File: src/rtl/gpio_pkg.sv
// rtl/gpio_pkg.sv - shared types and defaults for the GPIO output controller
package gpio_pkg;
   typedef enum logic [1:0] {IDLE, STROBE, FALL} state_t;

   localparam int GPIO_W    = 8;
   localparam int IMG_BYTES = 152100;
endpackage

File: src/rtl/sync_fifo.sv
// rtl/sync_fifo.sv - power-of-two circular FIFO with registered full/empty
module sync_fifo #(
   parameter int WIDTH = 8,
   parameter int DEPTH = 16
) (
   input  logic             i_clk,
   input  logic             i_rstn,
   input  logic             i_push,
   input  logic [WIDTH-1:0] i_data,
   input  logic             i_pop,
   output logic [WIDTH-1:0] o_data,
   output logic             o_full,
   output logic             o_empty
);
   localparam int AW = $clog2(DEPTH);

   logic [WIDTH-1:0] r_mem [DEPTH];
   logic [AW:0]      r_wptr;
   logic [AW:0]      r_rptr;
   logic             r_full;
   logic             r_empty;
   logic             w_push;
   logic             w_pop;
   logic [AW:0]      w_wptr_nxt;
   logic [AW:0]      w_rptr_nxt;

   assign w_push     = i_push && !r_full;
   assign w_pop      = i_pop && !r_empty;
   assign w_wptr_nxt = r_wptr + {{AW{1'b0}}, w_push};
   assign w_rptr_nxt = r_rptr + {{AW{1'b0}}, w_pop};

   // Flags are computed from the next pointers so they are valid right after the edge.
   always_ff @(posedge i_clk) begin
      if (!i_rstn) begin
         r_wptr  <= '0;
         r_rptr  <= '0;
         r_full  <= 1'b0;
         r_empty <= 1'b1;
      end else begin
         r_wptr  <= w_wptr_nxt;
         r_rptr  <= w_rptr_nxt;
         r_full  <= (w_wptr_nxt[AW] != w_rptr_nxt[AW]) &&
                    (w_wptr_nxt[AW-1:0] == w_rptr_nxt[AW-1:0]);
         r_empty <= (w_wptr_nxt == w_rptr_nxt);
      end
   end

   always_ff @(posedge i_clk) begin
      if (w_push) r_mem[r_wptr[AW-1:0]] <= i_data;
   end

   assign o_data  = r_mem[r_rptr[AW-1:0]];
   assign o_full  = r_full;
   assign o_empty = r_empty;
endmodule

File: src/rtl/gpio_out_ctrl.sv
// rtl/gpio_out_ctrl.sv - buffered byte sequencer onto GPIO with strobe and frame counting
module gpio_out_ctrl
   import gpio_pkg::*;
#(
   parameter int DEPTH         = 16,
   parameter int STROBE_CYCLES = 2,
   parameter int FRAME_BYTES   = IMG_BYTES
) (
   input  logic                                 clk,
   input  logic                                 rst,
   input  logic                                 wr_en,
   input  logic [GPIO_W-1:0]                    wr_data,
   output logic                                 full,
   output logic                                 overflow,
   output logic [GPIO_W-1:0]                    GPIO,
   output logic                                 GPIOEn,
   output logic [$clog2(FRAME_BYTES+1)-1:0]     byte_count,
   output logic                                 frame_done
);
   localparam int CW = $clog2(FRAME_BYTES + 1);
   localparam int SW = (STROBE_CYCLES > 1) ? $clog2(STROBE_CYCLES) : 1;

   state_t            r_state;
   state_t            w_state_nxt;
   logic [SW-1:0]     r_cnt;
   logic [SW-1:0]     w_cnt_nxt;
   logic [GPIO_W-1:0] r_gpio;
   logic [GPIO_W-1:0] w_gpio_nxt;
   logic              r_en;
   logic              w_en_nxt;
   logic [CW-1:0]     r_bytes;
   logic [CW-1:0]     w_bytes_nxt;
   logic              r_fd;
   logic              w_fd_nxt;
   logic              r_ovf;
   logic              w_pop;
   logic [GPIO_W-1:0] w_fifo_data;
   logic              w_full;
   logic              w_empty;

   sync_fifo #(.WIDTH(GPIO_W), .DEPTH(DEPTH)) u_fifo (
      .i_clk   (clk),
      .i_rstn  (rst),
      .i_push  (wr_en),
      .i_data  (wr_data),
      .i_pop   (w_pop),
      .o_data  (w_fifo_data),
      .o_full  (w_full),
      .o_empty (w_empty)
   );

   // The low cycle after a strobe doubles as an issue slot, giving one byte per STROBE_CYCLES+1.
   always_comb begin
      w_state_nxt = r_state;
      w_cnt_nxt   = r_cnt;
      w_gpio_nxt  = r_gpio;
      w_en_nxt    = r_en;
      w_bytes_nxt = r_bytes;
      w_fd_nxt    = 1'b0;
      w_pop       = 1'b0;
      case (r_state)
         IDLE, FALL: begin
            w_en_nxt    = 1'b0;
            w_state_nxt = IDLE;
            if (!w_empty) begin
               w_pop       = 1'b1;
               w_gpio_nxt  = w_fifo_data;
               w_en_nxt    = 1'b1;
               w_cnt_nxt   = SW'(STROBE_CYCLES - 1);
               w_state_nxt = STROBE;
            end
         end
         STROBE: begin
            if (r_cnt == '0) begin
               w_en_nxt    = 1'b0;
               w_state_nxt = FALL;
               if (r_bytes == CW'(FRAME_BYTES - 1)) begin
                  w_bytes_nxt = '0;
                  w_fd_nxt    = 1'b1;
               end else begin
                  w_bytes_nxt = r_bytes + CW'(1);
               end
            end else begin
               w_cnt_nxt = r_cnt - SW'(1);
            end
         end
         default: w_state_nxt = IDLE;
      endcase
   end

   always_ff @(posedge clk) begin
      if (!rst) begin
         r_state <= IDLE;
         r_cnt   <= '0;
         r_gpio  <= '0;
         r_en    <= 1'b0;
         r_bytes <= '0;
         r_fd    <= 1'b0;
         r_ovf   <= 1'b0;
      end else begin
         r_state <= w_state_nxt;
         r_cnt   <= w_cnt_nxt;
         r_gpio  <= w_gpio_nxt;
         r_en    <= w_en_nxt;
         r_bytes <= w_bytes_nxt;
         r_fd    <= w_fd_nxt;
         r_ovf   <= r_ovf | (wr_en & w_full);
      end
   end

   assign full       = w_full;
   assign overflow   = r_ovf;
   assign GPIO       = r_gpio;
   assign GPIOEn     = r_en;
   assign byte_count = r_bytes;
   assign frame_done = r_fd;
endmodule

File: config.mk
export PLATFORM = asap7
export DESIGN_NAME = gpio_out_ctrl
export DESIGN_NICKNAME = d
export VERILOG_FILES = /design/src/rtl/gpio_pkg.sv /design/src/rtl/sync_fifo.sv /design/src/rtl/gpio_out_ctrl.sv
export SDC_FILE = /design/constraint.sdc
export NUM_CORES = 1
export LEC_CHECK = 0
export ABC_AREA = 0
export BUFFER_PORTS_ARGS = -buffer_cell BUFx2_ASAP7_75t_R
export CORE_MARGIN = 1
export CORE_UTILIZATION = 41
export CORNER = BC
export CTS_CLUSTER_DIAMETER = 8
export CTS_CLUSTER_SIZE = 14
export DETAILED_ROUTE_END_ITERATION = 7
export MAX_ROUTING_LAYER = M5
export PLACE_DENSITY = 0.71
export SLEW_MARGIN = 20
export SYNTH_ARGS = -nofsm -noshare
export SYNTH_HDL_FRONTEND = slang
export SYNTH_HIERARCHICAL = 1
export SYNTH_MINIMUM_KEEP_SIZE = 0
export SYNTH_SLANG_ARGS = --single-unit
File: constraint.sdc
# times in ps, capacitances in fF
create_clock -name clk -period 280 [get_ports clk]
set_clock_uncertainty 10 [all_clocks]
set_input_delay 14 -clock clk [delete_from_list [all_inputs] [get_ports clk]]
set_output_delay 14 -clock clk [all_outputs]
set_load 0.5 [all_outputs]
# ---- Word level (Yosys, flattened, before mapping)
# Memory sizes are Yosys's and may differ from the RTL's. A register that Yosys moved wholly into a read port is not among the register bits.
# Index checks and enable logic that the tools add are counted.
dict set report totals {
  memories 1
  register_bits 36
  ramBits 128
  input_bits 11
  elab_cells 57
}
# memory words width rd rd_clocked_by_memory_dff wr line_no
set memory_table {}
lappend memory_table {u_fifo.r_mem 16 8 1 1 1 sync_fifo.sv:17} ;# logic [WIDTH-1:0] r_mem [DEPTH];
dict set report classes {
  eq_ne 8
  bitwise 6
  n_reduce_logical 14
  mux 14
  addsub 4
}
# op n
set ops {}
lappend ops {{18-bit by 1-bit adder with 18-bit output, second input constant} 1}
lappend ops {{18-bit == test, second input constant} 1}
lappend ops {{18-bit two-way mux} 1}
lappend ops {{5-bit by 1-bit adder with 5-bit output} 2}
lappend ops {{1-bit two-way mux} 9}
lappend ops {{2-bit AND reduction} 4}
lappend ops {{5-bit == test} 1}
lappend ops {{4-bit == test} 1}
lappend ops {{2-bit != test, second input constant} 2}
lappend ops {{1-bit inverter} 4}
lappend ops {{1-bit one-hot mux with 2 select lines} 2}
lappend ops {{2-bit one-hot mux with 2 select lines} 1}
lappend ops {{1-bit logical AND} 3}
lappend ops {{1-bit logical NOT} 3}
lappend ops {{3-bit OR reduction} 1}
lappend ops {{2-bit by 1-bit == test with 1-bit output, second input constant} 1}
lappend ops {{2-bit == test, second input constant} 1}
lappend ops {{2-bit logical NOT} 1}
lappend ops {{2-bit two-way mux} 1}
lappend ops {{2-bit nonzero test} 1}
lappend ops {{2-bit OR reduction} 1}
lappend ops {{1-bit AND} 1}
lappend ops {{1-bit != test} 1}
lappend ops {{1-bit OR} 1}
lappend ops {{1-bit subtractor, second input constant} 1}

# ---- Longest topological paths before layout
# Gate-level depths: netlist of the first run.
dict set report depth {
  ltp_word 7
  mapped_depth 10
  depth_no_buf 7
}

# ---- Modules after synthesis
# Netlist of the first run, hierarchy kept.
# module area_per_inst_um2 cells_each instances
set modules_own_cells {}
lappend modules_own_cells {sync_fifo 98.459 770 1}
lappend modules_own_cells {gpio_out_ctrl 20.689 160 1}

# ---- Least setup slack after synthesis of the first run
# Ideal clock, no wire load.
dict set report synth_timing {
  path_type {reg2reg}
  start {register u_fifo.r_empty (netlist: u_fifo/o_empty)}
  end {register u_fifo.r_full (netlist: u_fifo/o_full)}
  setup_slack_ps 33.4
  required_time_ps 254.6
  stages_incl_launch_ff 10
  n_path_buf 2
  arrival_ps 221.3
  synth_period_minus_slack_ps 246.6
  cell_sequence {DFFHQNx1 -> INVx1 -> BUFx2 -> NOR2x1 -> BUFx2 -> NAND2x1 -> OR5x1 -> XOR2x2 -> XOR2x1 -> AND4x2}
}
dict set report synth_between {
  elab_chain_len 6
}
# element line_no
set synth_lines {}
lappend synth_lines {{start, declared} sync_fifo.sv:21} ;# logic r_empty;
lappend synth_lines {{start signal, assigned} sync_fifo.sv:44} ;# r_empty <= (w_wptr_nxt == w_rptr_nxt);
lappend synth_lines {{1-bit two-way mux *} gpio_out_ctrl.sv:65} ;# if (!w_empty) begin
lappend synth_lines {{1-bit two-way mux *} gpio_out_ctrl.sv:61} ;# case (r_state)
lappend synth_lines {{via w_pop} gpio_out_ctrl.sv:36} ;# logic w_pop;
lappend synth_lines {{1-bit logical AND *} sync_fifo.sv:28} ;# assign w_pop = i_pop && !r_empty;
lappend synth_lines {{5-bit by 1-bit adder with 5-bit output *} sync_fifo.sv:30} ;# assign w_rptr_nxt = r_rptr + {{AW{1'b0}}, w_pop};
lappend synth_lines {{4-bit == test or 1-bit != test (tied branches)} {sync_fifo.sv:43, sync_fifo.sv:42}}
lappend synth_lines {{1-bit logical AND *} sync_fifo.sv:42} ;# r_full <= (w_wptr_nxt[AW] != w_rptr_nxt[AW]) &&
lappend synth_lines {{end signal, assigned} sync_fifo.sv:42}
lappend synth_lines {{end, declared} sync_fifo.sv:20} ;# logic r_full;
# Mark *: on every way through the listed nets, which the timed path passes. The rest lies on a longest branch.
# A chain may end at the register's enable or synchronous reset.

==> metrics.md, run 1 <==
| Metric | Value |
|---|---|
| Post-route insts no fill | 1108 |
| Final Hold Violating Endpoints | 0 |
| Sequential area share after synthesis | 0.421 |
| TritonCTS Buffers | 17 |
| Dpl ws | around 34 ps |
| Overflow after GRT | 0 |
| Die Y | roughly 19 um |
| Reg area | 50.2 um2 |
| Final ANT Viol Nets | 0 |
| Utilization after layout | 0.455 |
| Post-Syn Nets | 941 |
| CTS root buffer | BUFx4 |
| Layout net count | ~980 |
| Post-Syn Area per Cell | 0.128 um2 |
| Ant diodes | 0 |
| CTS Buffer Depth | 2 |
| Kind of critical path | reg2reg |
| Power per Cell Area | 19600 nW/um2 |
| Detail Placement HPWL | around 1500 um |
| CP startpoint kind | register |
| Fillers | approximately 1400 |
| Critical Path RT | 329 ps |
| WP data arrival | about 320 ps |
| Synth warn | 33 |
| Maximum VDD drop | 6.82 mV |
| Die Outline Area | around 360 um2 |
| First-pass iteration count of the detailed router | 4 |
| Mapped cell area | 119 um2 |
| Vias | approximately 7900 |
| RSZ-0062 raised after global routing | no |
| LEAKAGE | 88.6 nW |
| Gr usage total | 0.101 |
| Placed Instances | 1038 |
| Core Region | 285 um2 |
| Largest net degree at the start of global routing | 73 |
| Setup bufs post-CTS | 0 |
| IO Count | 41 |
| Status | finished, final reports clean |
| Clk sinks | 172 |
| Min-Delay Path Class | in2reg |
| Post-synth cell types | 34 |
| GP Congestion | 0.627 |
| Footprint of the multi-input gates | a little under 60 um2 |
| Final setup vio count | 0 |
| Initial DRC count | 194 |
| Initial Util | 0.418 |
| Resized Gates After CTS | 0 |
| Final worst slack | 10.7 ps |
| CTS tree | built |
| Fin area | 130 um2 |
| H-tree lvl count | 4 |
| Vias in the first global route | 7058 |
| Site Rows | 62 |
| Crit. End Element | register |
| Worst hold slack | 4.08 ps |
| Cells after synthesis | 930 |
| Worst-Margin Slew | 122 ps |
| WL/cell | around 2.1 um |
| TNS Setup | 0 ps |
| Routed WL | 2280 um |
| Final Critical Period | 269 ps |
| Fmax | 3710 MHz |
| Crit-path max FO | 72 |
| Synthesis-stage register bit count | 172 |
| Slew headroom | 0.618 |
| Max Cap Violations | 0 |
| I/O Buffers | 40 |
| Die width | 19.0 um |
| Layout cell share with drive strength beyond 1 | 0.332 |
| Hold-fix buffers, CTS | 37 |
| Vias per cell | between 7 and 8 |
| Latest clock arrival within the worst-skew pair | 65 ps |
| First-pass GRT wire length | approximately 3600 um |
| Placed cell areas | 121 um2 |
| Clock Pin Slew Worst Setup and Hold Paths | 15 ps |
| Ratio of final minimum period to clock period | 0.962 |
| Drc violations | 0 |
| Final Max Slew Viols | 0 |
| Design Power | 2.54 mW |
| Area Growth Syn to Fin | 8.85% |
-- cells in the final DEF (no fill, tap or decap), types with 2 or more instances in the layout --
cell | netlist | routed
AND2x2 | 21 | 21
AND2x4 | 3 | 3
AND3x1 | 34 | 34
AND4x1 | 7 | 7
AND5x1 | 2 | 2
AO21x1 | 83 | 83
AO31x2 | 3 | 3
AOI21x1 | 2 | 2
AOI22x1 | 2 | 2
BUFx10 | 0 | 16
BUFx2 | 29 | 78
BUFx24 | 0 | 2
BUFx3 | 18 | 8
CKINVDCx5p33 | 0 | 3
DFFHQNx1 | 172 | 171
INVx1 | 96 | 96
INVx2 | 2 | 2
INVx3 | 1 | 5
INVx5 | 0 | 3
NAND2x1 | 128 | 128
NAND2x2 | 3 | 3
NOR2x1 | 51 | 51
OA211x2 | 65 | 65
OA21x2 | 83 | 83
OAI21x1 | 14 | 14
OR2x2 | 12 | 12
OR3x1 | 48 | 48
OR4x1 | 7 | 7
OR5x1 | 4 | 4
XNOR2x1 | 7 | 7
XNOR2x2 | 8 | 8
XOR2x2 | 2 | 2
-- cells in the mapped netlist, drive strengths merged --
library cell,count,area [um2]
OR4,7,0.714
BUF,66,6.25
AO21,83,7.26
AND5,2,0.233
AOI22,2,0.292
OAI21,14,1.63
AOI21,2,0.233
OA211,65,7.58
XNOR2,15,2.51
NOR2,51,4.46
OR3,48,4.20
OA21,83,8.47
AO31,3,0.700
OR2,12,1.05
INV,99,4.39
AND2,24,2.27
DFFHQN,172,50.2
AND3,35,3.08
XOR2,3,0.496
OR5,4,0.467
OA221,1,0.233
NAND2,131,11.6
AND4,8,0.831
-- where the power goes --
group	switching, mW	total, mW	leakage, nW	internal, mW
Sequential	0.0741	1.17	24.6	1.09
Combinational	0.230	0.528	59.1	0.298
Clock	0.398	0.848	4.91	0.450
-- area by class of cell --
cell class                 instances  share of cell area
timing repair buffer              88              0.0537
clock buffer                      20              0.0320
clock inverter                    12              0.0156
inverter                          99              0.0338
tap                              124              0.0279
multi-input combinational        593               0.450
sequential                       172               0.387
-- per-layer routing --
| metal | global-route usage | wire (um) |
|---|---|---|
| M2 | 0.195 | 992 |
| M3 | 0.150 | 1080 |
| M4 | 0.0175 | 185 |
| M5 | 0.0143 | 27 |
| M6 | - | 0 |
| M7 | - | 0 |
-- cell families (layout without fill, tap and decap cells) --
group,count (synthesis),after routing,synth area share
compound gates,253,253,0.222
xor+xnor,18,18,0.0252
buf+inv,165,219,0.0893
flops,172,172,0.421
simple gates,322,322,0.243
-- final timing paths --
kind,depth (start not counted),from,to,slack (ps)
min,4,wr_data[1],u_fifo/r_mem[7][1],4
max,7,u_fifo/r_rptr[0],GPIO[4],11
min reg2reg,1,byte_count[11],byte_count[11],32
max reg2reg,7,u_fifo/r_rptr[0],GPIO[4],11
-- worst max-delay path: stages, from the launching register on --
cell	delay (ps)
DFFHQNx3	55
BUFx24	26
OA211x2	43
OR3x1	23
AND3x1	14
AO21x1	16
OR3x1	18
OA211x2	25
-- sequential cells by signal, summed over array words and instances (netlist names) --
signal / count
GPIO: 8
GPIOEn: 1
byte_count: 18
frame_done: 1
overflow: 1
r_cnt: 1
r_state: 2
u_fifo/o_empty: 1
u_fifo/o_full: 1
u_fifo/r_mem: 128
u_fifo/r_rptr: 5
u_fifo/r_wptr: 5
Note: power is estimated with default switching activity, not from simulation.
==> run 2: changes to the inputs <==
Settings changed: RECOVER_POWER from default to 25.
Clock period 280 ps to 274 ps, I/O delays scaled along.
==> run 2 against run 1 <==
Compared with the run above:
- critical path depth up 1
- sequential power about the same
- clock power up 3.2%
- worst hold slack worse by 2.6 ps
- via count up 0.82%
- sequential cell count unchanged
- critical path type unchanged
- critical endpoint unchanged
- largest cell class unchanged
- largest power group unchanged
- highest routed layer unchanged
==> metrics.md, run 2 (synthesis results as in run 1) <==
| Metric | Value |
|---|---|
| Core Region | 285 um2 (unchanged) |
| Placed cell areas | 121 um2 (+0.43%) |
| Drc violations | 0 (unchanged) |
| Largest net degree at the start of global routing | 36 (-51%) |
| GP Congestion | 0.640 (+2.1%) |
| Worst-Margin Slew | 118 ps (-4.42 ps) |
| Routed WL | 2300 um (+0.88%) |
| Max reg flops | 128 (unchanged) |
| Final Max Slew Viols | 0 (unchanged) |
| Latest clock arrival within the worst-skew pair | 65 ps (about the same) |
| Detail Placement HPWL | 1520 um (+2.3%) |
| Layout net count | 985 (+0.31%) |
| CTS root buffer | BUFx4 |
| Final worst slack | 28.3 ps (+17.6 ps) |
| First-pass GRT wire length | 3620 um (+0.19%) |
| Placed Instances | 1044 (+0.58%) |
| I/O Buffers | 40 (unchanged) |
| Worst hold slack | 1.49 ps (-2.59 ps) |
| Status | finished, final reports clean |
| TritonCTS Buffers | 17 (unchanged) |
| IO Count | 41 (unchanged) |
| Setup bufs post-CTS | 0 (unchanged) |
| First-pass iteration count of the detailed router | 3 (-1) |
| Final ANT Viol Nets | 0 (unchanged) |
| TNS Setup | 0 ps (unchanged) |
| Most common cell after layout, fill and taps aside | DFFHQNx1 |
| Die Y | 19.0 um (unchanged) |
| Fin area | 130 um2 (+0.18%) |
| Clk sinks | 172 (unchanged) |
| Die width | 19.0 um (unchanged) |
| RSZ-0062 raised after global routing | no |
| Ratio of final minimum period to clock period | 0.897 (-0.0650) |
| Final setup vio count | 0 (unchanged) |
| Site Rows | 62 (unchanged) |
| Clock Pin Slew Worst Setup and Hold Paths | 15 ps (about the same) |
| Kind of critical path | reg2reg |
| Design Power | 2.61 mW (+2.7%) |
| Initial Util | 0.418 (unchanged) |
| CTS Buffer Depth | 2 (unchanged) |
| Min-Delay Path Class | in2reg |
| Vias per cell | 7.19 (+0.55%) |
| Crit-path max FO | 21 (-71%) |
| Critical Path RT | 326 ps (-2 ps) |
| CTS tree | built |
| Fmax | 4070 MHz (+9.6%) |
| LEAKAGE | 89.1 nW (+0.49%) |
| Most frequent cells in the layout | DFFHQNx1 (171), NAND2x1 (128), INVx1 (96) |
| Vias | 7989 (+0.82%) |
| Vias in the first global route | 6877 (-2.6%) |
| H-tree lvl count | 4 (unchanged) |
| Final Critical Period | 246 ps (-23.6 ps) |
| Max Cap Violations | 0 (unchanged) |
| WP data arrival | 298 ps (-20 ps) |
| Initial DRC count | 151 (-22%) |
| Area Growth Syn to Fin | 9.04% |
| Maximum VDD drop | 7.48 mV (+9.7%) |
| Post-route insts no fill | 1111 (+0.27%) |
| Final Hold Violating Endpoints | 0 (unchanged) |
| Dpl ws | 25.3 ps (-8.57 ps) |
| Crit. End Element | register |
| Slew headroom | 0.632 (+0.0138) |
| Overflow after GRT | 0 (unchanged) |
| Power per Cell Area | 20100 nW/um2 (+2.5%) |
| Die Outline Area | 363 um2 (unchanged) |
| Utilization after layout | 0.456 (+0.000819) |
| CP startpoint kind | register |
| Layout cell share with drive strength beyond 1 | 0.334 (+0.00203) |
| Gr usage total | 0.101 (+0.000571) |
| Fillers | 1335 (-4.5%) |
| WL/cell | 2.07 um (+0.60%) |
| Ant diodes | 0 (unchanged) |
-- run 2: changes by cell type in the layout (fill, tap and decap cells not counted) --
cell and delta:
AND2x2 +2, BUFx2 -1, INVx5 +1, INVx3 -2, AND2x4 -2, BUFx6f +6, BUFx4f +1, BUFx3 -1
BUFx24 -1
-- run 2: final timing paths --
path	from	to	slack, ps	cells after the start
worst max-delay path	u_fifo/r_rptr[0]	GPIO[4]	28	8
worst min-delay path	wr_data[0]	u_fifo/r_mem[7][0]	1	4
worst max register to register	u_fifo/r_rptr[0]	GPIO[4]	28	8
worst min register to register	byte_count[11]	byte_count[11]	32	1
-- run 2: routing by layer --
metal	global-route usage	routed length [um]	up-vias
M1	-	-	3167
M5	0.0151	27	0
M7	-	0	-
M6	-	0	0
M4	0.0177	180	29
M3	0.146	1090	425
M2	0.201	1010	4368
-- run 2: layout make-up --
cell class	count	area, um2	share of cell area
multi-input combinational	593	58.2	0.448
sequential	172	50.2	0.386
timing repair buffer	91	7.25	0.0558
inverter	99	4.39	0.0338
clock buffer	21	4.27	0.0329
tap	124	3.62	0.0278
clock inverter	11	1.98	0.0153
-- run 2: power breakdown --
part	internal (mW)	total [mW]	switching [mW]
Combinational	0.305	0.539	0.233
Sequential	1.12	1.20	0.0801
Clock	0.467	0.875	0.408
Total	1.89	2.61	0.721
-- run 2: what timing repair did --
item	4_1_cts	5_1_grt
resized for setup	0	0
endpoints found under the hold margin	158	0
hold buffers	35	0
-- run 2: worst max-delay path: stages, from the launching register on --
cell and delay, ps:
DFFHQNx3 69, BUFx6f 26, NAND2x1 8, OA211x2 27, OR3x1 24, OA21x2 14, AO21x1 14, OR3x1 18
OA211x2 25
==> run 3: changes to the inputs <==
Settings changed: ABC_AREA 0 to 1.
==> run 3 against run 2 <==
Compared with the run above:
- first-iteration DRC count is 2.6% higher
- sequential share of layout area is 1.3 points lower
- synthesized area is 2.5% higher
- register-to-register slack better by 9 ps
- design area is 3.4% higher
- worst hold slack worse by 0.50 ps
- largest cell class unchanged
==> metrics.md, run 3 <==
| Metric | Value |
|---|---|
| Fillers | 1427 (+6.9%) |
| Count leader, synth | AO21x1 |
| Maximum VDD drop | 7.50 mV (+0.24%) |
| Status | finished, final reports clean |
| Gr usage total | 0.103 (+0.00168) |
| WL/cell | 2.05 um (-0.93%) |
| Die Y | 19.3 um (+1.1%) |
| M3 wire len | 1070 um (-1.0%) |
| Post-Syn Nets | 952 (+1.2%) |
| Final Critical Period | 237 ps (-9.09 ps) |
| Drc violations | 0 (unchanged) |
| Min-Delay Path Class | in2reg |
| Reg area | 50.2 um2 (about the same) |
| WP data arrival | 279 ps (-19 ps) |
| Crit. End Element | register |
| Initial Util | 0.417 (-0.00166) |
| Fin area | 134 um2 (+3.4%) |
| CTS tree | built |
| CP startpoint kind | register |
| Routed WL | 2340 um (+1.5%) |
| RSZ-0062 raised after global routing | no |
| Crit-path max FO | 17 (-19%) |
| Post-Syn Area per Cell | 0.130 um2 (+1.3%) |
| Synth area leaders | DFFHQNx1 (41%), AO21x1 (13%), NAND2x1 (12%), OA21x2 (12%), NOR2x1 (4.3%) |
| I/O Buffers | 40 (unchanged) |
| Slew headroom | 0.600 (-0.0317) |
| Critical Path RT | 317 ps (-10 ps) |
| Vias per cell | 7.00 (-2.7%) |
| Detail Placement HPWL | 1520 um (about the same) |
| First-pass iteration count of the detailed router | 4 (+1) |
| Post-synth top flop | DFFHQNx1 |
| Sequential area share after synthesis | 0.411 (-0.0103) |
| Area Growth Syn to Fin | 9.96% |
| Core Region | 293 um2 (+2.9%) |
| First-pass GRT wire length | 3720 um (+2.8%) |
| CTS Buffer Depth | 2 (unchanged) |
| Most frequent cells in the layout | AO21x1 (177), DFFHQNx1 (172), NAND2x1 (172) |
| Overflow after GRT | 0 (unchanged) |
| Flop pwr share | 0.456 (-0.002) |
| Die Outline Area | 371 um2 (+2.2%) |
| Worst hold slack | 0.996 ps (-0.495 ps) |
| Clock Pin Slew Worst Setup and Hold Paths | 15 ps (about the same) |
| Final ANT Viol Nets | 0 (unchanged) |
| P_int | 1.88 mW (-0.32%) |
| Net Sw Frac | 0.270 (-0.00641) |
| TritonCTS Buffers | 17 (unchanged) |
| GRT busiest layer | M2 |
| Final Hold Violating Endpoints | 0 (unchanged) |
| Cells after synthesis | 941 (+1.2%) |
| LEAKAGE | 89.7 nW (+0.77%) |
| NetSw | 696 uW (-3.5%) |
| Routed M4 length | 183 um (+1.7%) |
| Max Cap Violations | 0 (unchanged) |
| Footprint of the multi-input gates | 63.9 um2 (+9.7%) |
| Layout cell share with drive strength beyond 1 | 0.310 (-0.0241) |
| FFs w/ async S/R, synth | 0 (unchanged) |
| Layout net count | 1010 (+2.5%) |
| Clk sinks | 172 (unchanged) |
| Largest net degree at the start of global routing | 68 (+89%) |
| Fmax | 4230 MHz (+3.8%) |
| IO Count | 41 (unchanged) |
| Latest clock arrival within the worst-skew pair | 64 ps (about the same) |
| TNS Setup | 0 ps (unchanged) |
| M4 GRT Util | 0.0196 (+0.00196) |
| Synth cell count leaders | AO21x1 (177), DFFHQNx1 (172), NAND2x1 (170), OA21x2 (143), NOR2x1 (60) |
| Max reg flops | 128 (unchanged) |
| Synth area leader | DFFHQNx1 |
| Final Max Slew Viols | 0 (unchanged) |
| Power per Cell Area | 19200 nW/um2 (-4.4%) |
| M2 usage in global routing | 0.204 (+0.00274) |
| Vias in the first global route | 7316 (+6.4%) |
| Ratio of final minimum period to clock period | 0.864 (-0.0332) |
| Post-route insts no fill | 1138 (+2.4%) |
| Wl on M2 | 1060 um (+4.6%) |
| Combinational share of power | 0.180 (-0.026) |
| Ant diodes | 0 (unchanged) |
| Die width | 19.3 um (+1.1%) |
| Kind of critical path | reg2reg |
| Placed cell areas | 126 um2 (+3.6%) |
| Site Rows | 63 (+1.6%) |
| H-tree lvl count | 4 (unchanged) |
| Post-synth cell types | 30 (-12%) |
| Clock power share | 0.364 (+0.029) |
| Most common cell after layout, fill and taps aside | AO21x1 |
| Placed Instances | 1069 (+2.4%) |
| Initial DRC count | 155 (+2.6%) |
| Vias | 7963 (-0.33%) |
| Resized Gates After CTS | 0 (unchanged) |
| Worst-Margin Slew | 128 ps (+10.1 ps) |
| CTS root buffer | BUFx4 |
| Yosys top cell area share | 0.411 (-0.0103) |
| M3 usage | 0.149 (+0.00302) |
| Mapped cell area | 122 um2 (+2.5%) |
| Final setup vio count | 0 (unchanged) |
| Synthesis-stage register bit count | 172 (unchanged) |
| Synth warn | 33 (unchanged) |
| GP Congestion | 0.593 (-7.3%) |
run 3: cells by family after synthesis:
kind of cell,share of synthesized area
AO/OA/AOI/OAI,0.277
XOR/XNOR,0.0146
buffers and inverters,0.0620
flip-flops,0.411
AND/OR/NAND/NOR,0.235
run 3: layout make-up:
cell class	instances	area share
clock buffers	22	0.0359
flip-flops and latches	172	0.374
multi-input cells	656	0.476
clock inverters	10	0.0127
well taps	126	0.0274
inverters	58	0.0205
repair buffers	94	0.0541
run 3: through the flow:
stage	worst slack, ps	util	power (mW)
after floorplan	24.2	-	1.61
after global placement	43.4	0.429	1.67
after detailed placement	40.0	0.429	1.67
after CTS	43.2	0.460	2.59
after global routing	25.7	0.458	2.64
final	37.3	0.458	2.58
run 3: power groups by stage:
stage,clock network (mW),logic (mW),registers [mW]
CTS,0.947,0.469,1.18
global route,0.974,0.487,1.18
floorplan,0,0.405,1.20
global placement,0,0.455,1.21
finish,0.939,0.465,1.18
detailed placement,0,0.457,1.21
run 3: final timing paths:
| check | startpoint | end | slack, ps | depth (start not counted) |
|---|---|---|---|---|
| max | u_fifo/o_full | u_fifo/o_empty | 37 | 8 |
| min reg2reg | u_fifo/r_mem[13][1] | u_fifo/r_mem[13][1] | 35 | 2 |
| max reg2reg | u_fifo/o_full | u_fifo/o_empty | 37 | 8 |
| min | wr_data[1] | u_fifo/r_mem[7][1] | 1 | 4 |
run 3: critical path, stage by stage, from the launching register on:
cell      delay (ps)
DFFHQNx1          47
NAND2x1           30
NOR3x1            31
NAND2x1           34
INVx5             20
NOR2x2            13
XOR2x1            20
NAND2x2           10
OAI21x1            9
run 3: per-layer routing:
layer  up-vias  part of all wire
M6           0                 0
M7           -                 0
M1        3228                 -
M5           0             0.011
M3         324              0.46
M2        4384              0.45
M4          27             0.078
run 3: repair_timing:
action / in CTS / in global routing
hold buffers: 37 / 0
endpoints found under the hold margin: 147 / 0
setup buffers: 0 / 0
